[src/rtl/voice_alloc.sv]
// rtl/voice_alloc.sv - polyphonic voice allocator with a slot-scan FSM
// Each accepted event scans every slot, then retriggers, fills a free slot, or steals the oldest voice.
module voice_alloc #(
  parameter int N_VOICES = 8,
  parameter int IW       = $clog2(N_VOICES),
  parameter int AGE_W    = 8
) (
  input  logic                    clk,
  input  logic                    rst_n,
  input  logic                    ev_valid_i,
  output logic                    ev_ready_o,
  input  logic                    ev_on_i,
  input  logic [7:0]              ev_note_i,
  input  logic                    all_off_i,
  output logic [8*N_VOICES-1:0]   voice_notes_o,
  output logic [N_VOICES-1:0]     voice_active_o,
  output logic                    steal_o
);

  typedef enum logic [1:0] {IDLE, SCAN, COMMIT} state_t;

  localparam logic [AGE_W-1:0] AGE_MAX = '1;

  state_t               state;
  logic [7:0]           note [N_VOICES];
  logic [AGE_W-1:0]     age  [N_VOICES];
  logic [N_VOICES-1:0]  active;
  logic [IW-1:0]        idx;

  logic                 ev_on_q;
  logic [7:0]           ev_note_q;
  logic                 match_found, free_found, oldest_found;
  logic [IW-1:0]        match_idx, free_idx, oldest_idx;
  logic [AGE_W-1:0]     oldest_age;

  logic                 tgt_valid;
  logic                 do_steal;
  logic [IW-1:0]        tgt;

  // Target slot for a note-on: retrigger beats free slot beats steal.
  always_comb begin
    tgt_valid = 1'b0;
    do_steal  = 1'b0;
    tgt       = '0;
    if (ev_on_q && ev_note_q != 8'd0) begin
      if (match_found) begin
        tgt       = match_idx;
        tgt_valid = 1'b1;
      end else if (free_found) begin
        tgt       = free_idx;
        tgt_valid = 1'b1;
      end else if (oldest_found) begin
        tgt       = oldest_idx;
        tgt_valid = 1'b1;
        do_steal  = 1'b1;
      end
    end
  end

  always_ff @(posedge clk) begin
    steal_o <= 1'b0;
    if (!rst_n || all_off_i) begin
      state        <= IDLE;
      idx          <= '0;
      active       <= '0;
      ev_on_q      <= 1'b0;
      ev_note_q    <= 8'd0;
      match_found  <= 1'b0;
      free_found   <= 1'b0;
      oldest_found <= 1'b0;
      match_idx    <= '0;
      free_idx     <= '0;
      oldest_idx   <= '0;
      oldest_age   <= '0;
      for (int i = 0; i < N_VOICES; i++) begin
        note[i] <= 8'd0;
        age[i]  <= '0;
      end
    end else begin
      case (state)
        IDLE: begin
          if (ev_valid_i) begin
            ev_on_q      <= ev_on_i;
            ev_note_q    <= ev_note_i;
            match_found  <= 1'b0;
            free_found   <= 1'b0;
            oldest_found <= 1'b0;
            match_idx    <= '0;
            free_idx     <= '0;
            oldest_idx   <= '0;
            oldest_age   <= '0;
            idx          <= '0;
            state        <= SCAN;
          end
        end
        SCAN: begin
          if (active[idx] && note[idx] == ev_note_q && !match_found) begin
            match_found <= 1'b1;
            match_idx   <= idx;
          end
          if (!active[idx] && !free_found) begin
            free_found <= 1'b1;
            free_idx   <= idx;
          end
          // Strict compare keeps the lowest index on equal ages.
          if (active[idx] && (!oldest_found || age[idx] > oldest_age)) begin
            oldest_found <= 1'b1;
            oldest_idx   <= idx;
            oldest_age   <= age[idx];
          end
          if (idx == IW'(N_VOICES - 1)) begin
            state <= COMMIT;
          end else begin
            idx <= idx + IW'(1);
          end
        end
        COMMIT: begin
          if (tgt_valid) begin
            for (int i = 0; i < N_VOICES; i++) begin
              if (IW'(i) == tgt) begin
                age[i] <= '0;
              end else if (active[i] && age[i] != AGE_MAX) begin
                age[i] <= age[i] + AGE_W'(1);
              end
            end
            if (!match_found) begin
              note[tgt]   <= ev_note_q;
              active[tgt] <= 1'b1;
            end
            steal_o <= do_steal;
          end else if (!ev_on_q && ev_note_q != 8'd0 && match_found) begin
            note[match_idx]   <= 8'd0;
            active[match_idx] <= 1'b0;
            age[match_idx]    <= '0;
          end
          idx   <= '0;
          state <= IDLE;
        end
        default: state <= IDLE;
      endcase
    end
  end

  assign ev_ready_o     = (state == IDLE);
  assign voice_active_o = active;

  always_comb begin
    voice_notes_o = '0;
    for (int i = 0; i < N_VOICES; i++) begin
      voice_notes_o[8*i +: 8] = note[i];
    end
  end

endmodule

[config.mk]
export PLATFORM = ihp-sg13g2
export DESIGN_NAME = voice_alloc
export DESIGN_NICKNAME = d
export VERILOG_FILES = /design/src/rtl/voice_alloc.sv
export SDC_FILE = /design/constraint.sdc
export NUM_CORES = 1
export LEC_CHECK = 0
export BUFFER_PORTS_ARGS = -buffer_cell sg13g2_buf_2
export CORE_UTILIZATION = 40
export CTS_BUF_LIST = sg13g2_buf_16
export DETAILED_ROUTE_END_ITERATION = 6
export SETUP_SLACK_MARGIN = 0.1
export SLEW_MARGIN = 5
export SYNTH_ARGS = -nofsm -noshare
export SYNTH_HDL_FRONTEND = slang
export SYNTH_SLANG_ARGS = --single-unit
[constraint.sdc]
create_clock -name clk -period 2.3 [get_ports clk]
set_clock_uncertainty 0.15 [all_clocks]
set_input_delay 0.23 -clock clk [delete_from_list [all_inputs] [get_ports clk]]
set_output_delay 0.23 -clock clk [all_outputs]
set_load 0.02 [all_outputs]
======== Word level (Yosys, flattened, before mapping) ========
Memories as Yosys holds them, arrays and structs flattened. A register that Yosys moved wholly into a read port is not among the register bits.
Cells that the tools add are included.
word-level totals
  memories ................................ 2
  bits of input ports ..................... 13
  bits in writable memories ............... 128
  output and inout bits ................... 74
  flip-flop bits (word level) ............. 43
memories
  name  depth  bits a word  read ports  clocked after Yosys merged registers in  write ports  line  RTL
  age   8      8            9           1                                        8            26    logic [AGE_W-1:0] age [N_VOICES];
  note  8      8            9           1                                        8            25    logic [7:0] note [N_VOICES];
cells by class
  $lt $le $gt $ge ......................... 6
  reductions and logical operators ........ 42
  eq/ne operators ......................... 26
  add/subtract/negate cells ............... 9
  bitwise gates (word level) .............. 22
  mux-type cells .......................... 168
operators with widths
  operator                                                    number
  2-to-1 mux 8 bit                                            24
  2-to-1 mux 1 bit                                            114
  adder 8 x 1 -> 8 bit, second input constant                 8
  != test 8 bit, second input constant                        8
  2-to-1 mux 3 bit                                            16
  OR reduction 8 bit                                          3
  case mux 3 bit (2 select lines)                             3
  logical AND 1 bit                                           17
  OR 1 bit                                                    16
  case mux 8 bit (2 select lines)                             1
  AND reduction 3 bit                                         5
  != test 2 bit, second input constant                        7
  == test 3 bit, first input constant                         4
  less-than comparator 3 x 4 -> 1 bit, second input constant  3
  case mux 3 bit (3 select lines)                             1
  AND 8 bit                                                   1
  == test 8 bit                                               1
  greater-than comparator 8 bit                               1
  NOT 8 bit                                                   1
  OR 8 bit                                                    1
  nonzero test 8 bit                                          1
  demux 1 bit (select 3 bit)                                  2
  == test 2 x 3 -> 1 bit, first input constant                2
  >= comparator 3 x 1 -> 1 bit, second input constant         2
  other kinds (18)                                            31

======== Longest topological paths before layout ========
Gate-level depths: netlist of the first run.
  depth after elaboration ................. 13
  mapped depth ............................ 12

======== Least setup slack after synthesis of the first run ========
OpenSTA, ideal clock, no wires.
  path type ............................... register to register
  start ................................... register with a tool-made name
  end ..................................... register oldest_age[3]
  slack ................................... 0.561 ns
  period minus slack after synthesis ...... 1.739 ns
  data required time ...................... 2.028 ns
  cell stages (with the launch flop) ...... 12
  data arrival time ....................... 1.467 ns
  cells stage by stage .................... dfrbpq_1 buf_8 mux4_1 mux2_1 xnor2_1 nand4_1 nor4_1 nor2_1 nand3_1 buf_2 buf_4 mux2_1
RTL lines
  item                    line  RTL
  end signal: assignment  109   oldest_age <= age[idx];
  end: declaration        34    logic [AGE_W-1:0] oldest_age;

==> impl_results.md, run 1 <==
- Worst EP arrival: ~2.1 ns
- Hold WC Path Type: in -> reg
- Largest net degree at the start of global routing: 17
- Avg WL per Cell: 29.6 um
- TNS Setup: 0 ns
- Combinational share of power: 0.019
- Wire length of the first global-routing pass: 63500 um
- Switching Fraction: 0.155
- Final core utilization: 0.497
- Die area: 61900 sq um
- Metal3 routed WL: 19200 um
- Site row count: 56
- Die height: 249 um
- Fmax: 481 MHz
- Filler Cells Inserted: 2578
- Critical Path End Type: flop
- Wire length on Metal2: 20700 um
- Final Cycle Share: 0.904
- Max cap viols: 0
- Area of the multi-input gates: around 8600 sq um
- Yosys synthesis warning count: 1
- Required time of the critical path: 2.31 ns
- Startpoint types: flop
- Clock share of power: 0.502
- Tightest Pin Transition: 0.436 ns
- Final setup vio count: 0
- DPL Wire Length: 32100 um
- Area grow syn2layout: 22.7%
- Worst vdd rail ir drop: ~6.8 mV
- Antenna viol nets, final: 0
- Initial DRC count: between 500 and 600
- Worst skew pair latency: 0.29 ns
- H-tree depth: 5
- Max-fanout violation count: 1
- Num Clock Sinks: 174
- Tapcells: 0
- Power Dens Cells: 383 nW/um^2
- Port bufs: 86
- P_leak: 1550 nW
- Initial antenna violation count: 0
- DR vias: 8721
- Vias in the first global route: 8880
- Most frequent cells in the layout: 174 x tiehi, 171 x dfrbpq_1, 124 x nand2_1
- CORE AREA: 45200 sq um
- RD Place Congestion: 0.494
- Max Slew Vio Count: 0
- Clock Pin Slew Worst Setup and Hold Paths: 0.02 ns
- Antenna diode count: 0
- Wire length on Metal4: 1520 um
- Synth unique cells: 38
- Mapped Cells: 1085
- Worst-path maximum fanout: 7
- RSZ-0062 raised after global routing: yes
- Die extent in x: roughly 250 um
- CTS tree: done
- Syn avg cell area: 16.9 sq um
- Hold Fails Final Rpt: 0
- Relative slew slack: 0.826
- Longest Clk Path Bufs: 3
- Tot GR Track Use: 0.0890
- NetSw: between 0.001 and 0.0015 W
- Commonest non-fill, non-tap cell in the layout: tiehi
- I/O pin cnt: slightly below 90
- Drt via density: slightly above 6
- Pint: 0.00726 W
- Setup CP Type: reg -> reg
- Tmin final: 2.08 ns
- Cts bufs inserted: 49
- Fraction of final layout cells sized beyond drive strength 1: 0.124
- Final net count: 1403
- Initial Util: 0.405
- Gr ovfl total: 0
- Failing checks: max-fanout violations
- DR pass1 iterations: 4
- DRC viols: 0
- Register area: between 8000 and 9000 sq um
- Seq pwr share: 0.479
- Mapped Area: 18300 sq um
- Seq/Total Area, Yosys: 0.466
- Root buffer cell: buf_16
- Post-Route WL: slightly above 40000 um
- Status: finished, violations left
- #FFs+latches synth: 174
## cells by family (layout without fill, tap and decap cells)
logic type                Yosys count  count (layout)  share of synthesized area
DFF                               174             174                      0.466
and+or+nand+nor                   431             431                      0.211
AOI/OAI and AO/OA                 268             268                      0.143
other                               1             174                   0.000397
buffers and inverters             129             273                     0.0647
xor gates and xnor gates           18              18                     0.0143
muxes                              64              64                      0.101
## area by class of cell
class | instances | area share
clock inverters | 14 | 0.00339
clock buffers | 49 | 0.0990
inverters | 31 | 0.00760
repair buffers | 179 | 0.0705
tie cells | 174 | 0.0562
flip-flops and latches | 174 | 0.380
multi-input cells | 781 | 0.383
## state kept, by name (all words and copies together) (netlist names), 2 cells and up, named ones only
| name | flops |
|---|---|
| age | 64 |
| free_idx | 3 |
| note | 64 |
| idx | 3 |
| match_idx | 3 |
| state | 2 |
| oldest_idx | 3 |
| ev_note_q | 8 |
| oldest_age | 8 |
| voice_active_o | 8 |
## per-stage QoR
stage / area, sq um / instances / hold WS (ns) / setup slack, ns / power (W)
after floorplan: 19600 / 1258 / 0.123 / 0.561 / 0.00426
after global placement: 20000 / 1328 / 0.132 / 0.0979 / 0.00429
after detailed placement: 20000 / 1328 / 0.138 / 0.0609 / 0.00429
after CTS: 22400 / 1402 / 0.0939 / 0.198 / 0.00862
after global routing: 22500 / 1402 / 0.110 / 0.0979 / 0.00880
final: 22500 / 1402 / 0.120 / 0.221 / 0.00860
## synthesized netlist by cell type
cell type | instances | area share
and2_1 | 57 | 0.028
nand4_1 | 15 | 0.0089
nand2_2 | 3 | 0.0018
nand3_1 | 36 | 0.018
a21oi_1 | 100 | 0.050
or2_1 | 1 | 0.00050
dfrbpq_1 | 174 | 0.47
mux4_1 | 34 | 0.071
mux2_1 | 30 | 0.030
o21ai_1 | 121 | 0.060
or4_1 | 1 | 0.00079
nand2b_2 | 1 | 0.00079
a21oi_2 | 9 | 0.0071
nor2b_1 | 22 | 0.011
a22oi_1 | 9 | 0.0053
xnor2_1 | 18 | 0.014
and3_1 | 4 | 0.0028
nand2b_1 | 10 | 0.0050
a21o_1 | 18 | 0.012
a221oi_1 | 11 | 0.0087
buf_8 | 8 | 0.010
or3_1 | 12 | 0.0083
tiehi | 1 | 0.00040
nor2b_2 | 1 | 0.00069
nor3_1 | 17 | 0.0084
buf_2 | 22 | 0.011
nand2_1 | 124 | 0.049
and4_1 | 9 | 0.0071
buf_1 | 54 | 0.021
buf_4 | 13 | 0.010
nor2_1 | 79 | 0.031
buf_16 | 1 | 0.0025
inv_1 | 30 | 0.0089
nand3b_1 | 31 | 0.022
nor3_2 | 3 | 0.0027
nor4_1 | 3 | 0.0018
inv_2 | 1 | 0.00040
nor4_2 | 2 | 0.0024
## metal layers
layer	share of wire	global-route usage
Metal4	0.037	0.00168
Metal2	0.50	0.212
Metal5	0.00026	0
Metal3	0.46	0.149
## power groups by stage
stage | Combinational, W | Clock [W] | Sequential [W]
CTS | 0.000159 | 0.00435 | 0.00412
global placement | 0.000147 | 0 | 0.00415
finish | 0.000165 | 0.00432 | 0.00412
floorplan | 0.000116 | 0 | 0.00414
global route | 0.000184 | 0.00450 | 0.00412
detailed placement | 0.000148 | 0 | 0.00415
## path summary, 6_finish.rpt
kind,start,to,slack (ns),cells past startpoint
setup / recovery,ev_note_q[0]$_SDFFE_PP0P_,age[6][3]$_SDFFE_PP0P_,0.22,9
hold / removal,ev_valid_i,ev_on_q$_SDFFE_PP0P_,0.12,4
setup reg to reg,ev_note_q[0]$_SDFFE_PP0P_,age[6][3]$_SDFFE_PP0P_,0.22,9
hold reg to reg,note[1][1]$_SDFFCE_PN0P_,note[1][1]$_SDFFCE_PN0P_,0.15,2
## what timing repair did
item | in CTS | in global routing
resized for setup | 1 | 11
pin swaps | 1 | 1
setup endpoints to repair | 4 | 49
setup buffers | 2 | 0
hold buffers | 9 | 0
endpoints found under the hold margin | 9 | 0
## critical path, cell delays in order, from the launching register on
cell and delay, ns:
dfrbpq_1 0.22, nor4_2 0.30, a21o_2 0.25, a221oi_1 0.09, buf_1 0.16, a221oi_1 0.28, and2_1 0.26, and2_1 0.13
o21ai_1 0.06, a21oi_1 0.07
Power figures use the tool's default switching activity.
==> run 2, diff against run 1 <==
Settings changed: PLACE_DENSITY_LB_ADDON from default to 0.2.
==> impl_results.md, run 2 (synthesis results as in run 1) <==
- Status: finished, violations left (unchanged)
- Failing checks: max-fanout violations (unchanged)
- H-tree depth: 5 (unchanged)
- Worst-path maximum fanout: 8 (was 7)
- CTS tree: done (unchanged)
- Tightest Pin Transition: 0.403 ns (was 0.436 ns)
- DR pass1 iterations: 4 (unchanged)
- Cts bufs inserted: 49 (unchanged)
- Worst skew pair latency: 0.30 ns (was 0.29 ns)
- Area grow syn2layout: 22.7% (about the same)
- Initial DRC count: 465 (was 543)
- Critical Path End Type: flop (unchanged)
- Die height: 249 um (unchanged)
- RSZ-0062 raised after global routing: yes (unchanged)
- Root buffer cell: buf_16 (unchanged)
- Longest Clk Path Bufs: 3 (unchanged)
- Final Cycle Share: 0.916 (was 0.904)
- Vias in the first global route: 8566 (was 8880)
- Tot GR Track Use: 0.0873 (was 0.0890)
- Gr ovfl total: 0 (unchanged)
- TNS Setup: 0 ns (unchanged)
- Fraction of final layout cells sized beyond drive strength 1: 0.126 (was 0.124)
- Max cap viols: 0 (unchanged)
- DR vias: 8476 (was 8721)
- Power Dens Cells: 383 nW/um^2 (about the same)
- Hold Fails Final Rpt: 0 (unchanged)
- Post-Layout Inst Area: 22500 sq um (about the same)
- Final net count: 1397 (was 1403)
- Fmax: 475 MHz (was 481 MHz)
- Required time of the critical path: 2.33 ns (was 2.31 ns)
- CORE AREA: 45200 sq um (unchanged)
- Worst EP arrival: 2.13 ns (was 2.09 ns)
- Worst vdd rail ir drop: 5.43 mV (was 6.81 mV)
- Filler Cells Inserted: 2641 (was 2578)
- Largest net degree at the start of global routing: 17 (unchanged)
- P_leak: 1540 nW (was 1550 nW)
- DPL Wire Length: 31900 um (was 32100 um)
- Die extent in x: 249 um (unchanged)
- Antenna diode count: 0 (unchanged)
- Clock Pin Slew Worst Setup and Hold Paths: 0.02 ns (about the same)
- Hold WC Path Type: in -> reg (unchanged)
- Setup CP Type: reg -> reg (unchanged)
- Top flop regs: age: 64 flops, note: 64 flops (unchanged)
- Antenna viol nets, final: 0 (unchanged)
- Final setup vio count: 0 (unchanged)
- Port bufs: 86 (unchanged)
- Num Clock Sinks: 174 (unchanged)
- Tapcells: 0 (unchanged)
- Post-Route WL: 40900 um (was 41500 um)
- Max Slew Vio Count: 0 (unchanged)
- I/O pin cnt: 87 (unchanged)
- Tmin final: 2.11 ns (was 2.08 ns)
- Wire length of the first global-routing pass: 61600 um (was 63500 um)
- Die area: 61900 sq um (unchanged)
- Non-filler cells, final: 1396 (was 1402)
- Startpoint types: flop (unchanged)
- Pwr Total: 0.00860 W (about the same)
- Avg WL per Cell: 29.3 um (was 29.6 um)
- Drt via density: 6.07 (was 6.22)
- RD Place Congestion: 0.489 (was 0.494)
- Most frequent cells in the layout: 174 x dfrbpq_1, 174 x tiehi, 123 x nand2_1 (was 174 x tiehi, 171 x dfrbpq_1, 124 x nand2_1)
- Initial antenna violation count: 0 (unchanged)
- Initial Util: 0.405 (unchanged)
- DRC viols: 0 (unchanged)
- Relative slew slack: 0.839 (was 0.826)
- Site row count: 56 (unchanged)
- Placed insts: 1314 (was 1328)
- Cell Area, Placed: 19900 sq um (was 20000 sq um)
- Max-fanout violation count: 1 (unchanged)
==> run 2: cell types whose count changed in the layout (fill, tap and decap cells not counted) <==
cell	before	now
a21oi_2	10	9
dfrbpq_1	171	174
nand2_2	3	4
buf_4	2	8
nor2_2	1	0
nor2b_2	2	1
dfrbpq_2	3	0
buf_8	1	2
a21oi_1	99	100
nor2_1	78	79
nor2b_1	21	22
nand2_1	124	123
buf_1	73	60
==> run 2: metrics by stage <==
| step | utilization | setup slack (ns) | hold WS [ns] |
|---|---|---|---|
| after CTS | 0.494 | 0.136 | 0.0468 |
| after detailed placement | 0.440 | 0.0369 | 0.137 |
| after global routing | 0.497 | 0.0532 | 0.0559 |
| after floorplan | - | 0.561 | 0.123 |
| after global placement | 0.440 | 0.0262 | 0.134 |
| final | 0.497 | 0.194 | 0.0797 |
==> run 2: report_power, final <==
group / switching, W / total (W) / internal (W)
registers: 0.00000609 / 0.00412 / 0.00411
clock network: 0.00121 / 0.00432 / 0.00310
logic: 0.000113 / 0.000161 / 0.0000481
total: 0.00133 / 0.00860 / 0.00726
==> run 2: metal layers <==
metal,up-vias,wire length [um],global-route usage
Metal1,4402,-,-
Metal5,-,0,0
Metal2,3918,20300,0.205
Metal3,154,19600,0.150
Metal4,2,990,0
==> run 2: critical path, stage by stage, from the launching register on <==
cell and delay [ns]:
dfrbpq_1 0.31, buf_1 0.24, mux4_1 0.28, mux2_1 0.17, xnor2_1 0.09, nand3b_1 0.10, nor4_1 0.14, nor2_1 0.06
nand3_1 0.12, buf_4 0.17, mux2_1 0.17
==> run 2: path summary, 6_finish.rpt <==
path                                          startpoint                    endpoint  slack (ns)  cells past startpoint
worst max-delay path                                flop  oldest_idx[2]$_SDFFE_PP0P_        0.19                     10
worst max register to register                      flop  oldest_idx[2]$_SDFFE_PP0P_        0.19                     10
worst min-delay path                          ev_valid_i        ev_on_q$_SDFFE_PP0P_        0.08                      4
worst min register to register  free_idx[2]$_SDFFE_PP0P_    free_idx[2]$_SDFFE_PP0P_        0.15                      2
==> run 2: repair_timing <==
| action | 4_1_cts | 5_1_grt |
|---|---|---|
| endpoints found under the setup margin | 3 | 55 |
| hold buffers | 9 | 0 |
| pin swaps | 0 | 7 |
| resized for setup | 1 | 4 |
| hold endpoints to repair | 9 | 0 |
| setup buffers | 0 | 10 |
==> run 2: final cells by class <==
| type | count | area (sq um) | area share |
|---|---|---|---|
| timing repair buffer | 173 | 1600 | 0.0712 |
| sequential | 174 | 8520 | 0.380 |
| inverter | 31 | 171 | 0.00760 |
| clock inverter | 14 | 76.2 | 0.00339 |
| clock buffer | 49 | 2220 | 0.0990 |
| multi-input combinational | 781 | 8600 | 0.383 |
| tie | 174 | 1260 | 0.0562 |
==> run 3, diff against run 2 <==
Settings changed: ABC_AREA from default to 1.
Clock period 2.3 ns to 2.23 ns, I/O delays scaled along.
==> impl_results.md, run 3 <==
- Failing checks: max-fanout violations (unchanged)
- Tot GR Track Use: 0.0905 (was 0.0873)
- Relative slew slack: 0.819 (was 0.839)
- Hold Path Origin: ev_note_i[0] (was ev_valid_i)
- Worst vdd rail ir drop: 15.9 mV (was 5.43 mV)
- Fmax: 496 MHz (was 475 MHz)
- Die height: 252 um (was 249 um)
- Main synth FF type: dfrbpq_1 (unchanged)
- Critical Path End Type: flop (unchanged)
- RD Place Congestion: 0.516 (was 0.489)
- R2r startpoint: ev_note_q[0]$_SDFFE_PP0P_
- Site row count: 56 (unchanged)
- Longest Clk Path Bufs: 3 (unchanged)
- Max cap viols: 0 (unchanged)
- Gr ovfl total: 0 (unchanged)
- Setup ws final: 0.215 ns (was 0.194 ns)
- I/O pin cnt: 87 (unchanged)
- DR vias: 9676 (was 8476)
- Pwr Total: 0.00896 W (was 0.00860 W)
- Max Slew Vio Count: 0 (unchanged)
- Post-Route WL: 42900 um (was 40900 um)
- Worst-path maximum fanout: 8 (unchanged)
- DPL Wire Length: 33300 um (was 31900 um)
- Synth cell count leaders: 303 x nand2_1, 174 x dfrbpq_1, 151 x inv_1 (was 174 x dfrbpq_1, 124 x nand2_1, 121 x o21ai_1)
- Initial antenna violation count: 0 (unchanged)
- Die area: 63300 sq um (was 61900 sq um)
- Avg WL per Cell: 25.2 um (was 29.3 um)
- Post-place setup slack: 0.130 ns (was 0.0369 ns)
- Power Dens Cells: 388 nW/um^2 (was 383 nW/um^2)
- TNS Setup: 0 ns (unchanged)
- Drt via density: 5.67 (was 6.07)
- Status: finished, violations left (unchanged)
- Worst EP arrival: 2.01 ns (was 2.13 ns)
- Mapped Cells: 1348 (was 1085)
- #FFs+latches synth: 174 (unchanged)
- Syn avg cell area: 13.9 sq um (was 16.9 sq um)
- Synth area leaders: dfrbpq_1 45%, nand2_1 12%, nand3_1 5.9% (was dfrbpq_1 47%, mux4_1 7.1%, o21ai_1 6.0%)
- P_leak: 1540 nW (about the same)
- Cell Area, Placed: 20600 sq um (was 19900 sq um)
- WHS Path Cells: 3 (was 4)
- Hold_ws: 0.0319 ns (was 0.0797 ns)
- Seq/Total Area, Yosys: 0.454 (was 0.466)
- H-tree depth: 5 (unchanged)
- Antenna diode count: 0 (unchanged)
- Wire length of the first global-routing pass: 66000 um (was 61600 um)
- Worst skew pair latency: 0.29 ns (was 0.30 ns)
- Synth unique cells: 35 (was 38)
- Reg-to-Reg End: note[7][4]$_SDFFCE_PN0P_ (was oldest_idx[2]$_SDFFE_PP0P_)
- Max-fanout violation count: 1 (unchanged)
- Top flop regs: age: 64 flops, note: 64 flops (unchanged)
- Commonest non-fill, non-tap cell in the layout: nand2_1
- Mapped Area: 18800 sq um (was 18300 sq um)
- DRC viols: 0 (unchanged)
- FF-to-FF path depth: 12 (was 10)
- Yosys synthesis warning count: 1 (unchanged)
- Post-synth top area share: 0.454 (was 0.466)
- Vias in the first global route: 9738 (was 8566)
- Root buffer cell: buf_16 (unchanged)
- Port bufs: 86 (unchanged)
- Post-Layout Inst Area: 23100 sq um (was 22500 sq um)
- CORE AREA: 45700 sq um (was 45200 sq um)
- Initial Util: 0.411 (was 0.405)
- Fraction of final layout cells sized beyond drive strength 1: 0.161 (was 0.126)
- Cell with the most instances after synthesis: nand2_1 (was dfrbpq_1)
- Final Cycle Share: 0.904 (was 0.916)
- Most frequent cells in the layout: 303 x nand2_1, 174 x tiehi, 172 x dfrbpq_1 (was 174 x dfrbpq_1, 174 x tiehi, 123 x nand2_1)
- Num Clock Sinks: 174 (unchanged)
- Setup CP Type: reg -> reg (unchanged)
- RSZ-0062 raised after global routing: yes (unchanged)
- Startpoint types: flop (unchanged)
- Filler Cells Inserted: 2700 (was 2641)
- Initial DRC count: 555 (was 465)
- Flop2flop setup slack: 0.22 ns (was 0.19 ns)
- CTS tree: done (unchanged)
- Tmin final: 2.01 ns (was 2.11 ns)
- Largest area contributor in the netlist: dfrbpq_1 (unchanged)
- Hold Path End: ev_note_q[0]$_SDFFE_PP0P_ (was ev_on_q$_SDFFE_PP0P_)
- DR pass1 iterations: 5 (was 4)
- Hold Fails Final Rpt: 0 (unchanged)
- Tightest Pin Transition: 0.455 ns (was 0.403 ns)
- Area grow syn2layout: 22.9% (was 22.7%)
- Final net count: 1707 (was 1397)
- Antenna viol nets, final: 0 (unchanged)
- Cts bufs inserted: 49 (unchanged)
- Final setup vio count: 0 (unchanged)
- Clock Pin Slew Worst Setup and Hold Paths: 0.02 ns (about the same)
- Largest net degree at the start of global routing: 17 (unchanged)
- Hold WC Path Type: in -> reg (unchanged)
- Required time of the critical path: 2.22 ns (was 2.33 ns)
- Tapcells: 0 (unchanged)
- Die extent in x: 252 um (was 249 um)
==> run 3: cell count changes in the layout (fill, tap and decap cells not counted), sizes merged, moves of 18 or more <==
cell,change
nor2,+28
nand2,+208
and2,-55
nand3,+87
mux2,-29
nand2b,+18
nand3b,-30
inv,+157
mux4,-34
==> run 3: worst max path at each step <==
stage                                         start                         end
after global placement                         flop  oldest_age[7]$_SDFFE_PP0P_
after global routing      ev_note_q[6]$_SDFFE_PP0P_    note[3][2]$_SDFFCE_PN0P_
after CTS                                      flop  oldest_age[7]$_SDFFE_PP0P_
after detailed placement                       flop   match_idx[2]$_SDFFE_PP0P_
after floorplan                                flop   match_idx[0]$_SDFFE_PP0P_
final                     ev_note_q[0]$_SDFFE_PP0P_    note[7][4]$_SDFFCE_PN0P_
==> run 3: area by class of cell <==
cell class / count / area (sq um) / area share
clock inverter: 14 / 76.2 / 0.00330
multi-input combinational: 937 / 8270 / 0.358
tie: 174 / 1260 / 0.0547
clock buffer: 49 / 2220 / 0.0963
timing repair buffer: 170 / 1600 / 0.0692
inverter: 188 / 1130 / 0.0488
sequential: 174 / 8530 / 0.369
==> run 3: cells by family (layout without fill, tap and decap cells) <==
kind of cell,after synthesis,in the layout,share of synthesized area
and+or+nand+nor,636,636,0.280
DFF,174,174,0.454
other,1,174,0.000386
AOI/OAI and AO/OA,288,288,0.150
xor gates and xnor gates,12,12,0.00927
muxes,1,1,0.000966
buffers and inverters,236,421,0.105
==> run 3: what timing repair did <==
| action | CTS | global route |
|---|---|---|
| endpoints found under the setup margin | 0 | 58 |
| setup buffers | 0 | 6 |
| hold endpoints to repair | 7 | 0 |
| resized for setup | 0 | 15 |
| hold buffers | 7 | 0 |
==> run 3: power by group <==
group / switching, W / internal (W) / total [W]
Sequential: 0.0000138 / 0.00426 / 0.00428
Combinational: 0.000158 / 0.0000641 / 0.000223
Clock: 0.00126 / 0.00320 / 0.00446
==> run 3: routing by layer <==
layer | track usage | vias up | wire (um)
Metal4 | 0.00158 | 0 | 1660
Metal2 | 0.221 | 4375 | 22200
Metal1 | - | 5044 | -
Metal3 | 0.146 | 257 | 19100
Metal5 | 0 | - | 0
==> run 3: per-stage QoR <==
| stage | std cells | util |
|---|---|---|
| floorplan | 1521 | - |
| global placement | 1630 | 0.450 |
| detailed placement | 1630 | 0.450 |
| CTS | 1700 | 0.502 |
| global route | 1706 | 0.505 |
| finish | 1706 | 0.505 |
==> run 3: worst max-delay path: stages, from the launching register on <==
cell and delay [ns]:
dfrbpq_1 0.24, inv_2 0.05, nand4_1 0.05, nor2_2 0.06, nor3_2 0.14, inv_4 0.07
nor2_2 0.19, a21oi_2 0.15, inv_4 0.05, nand2_2 0.08, a21oi_2 0.26, nand2_2 0.24
o21ai_1 0.14
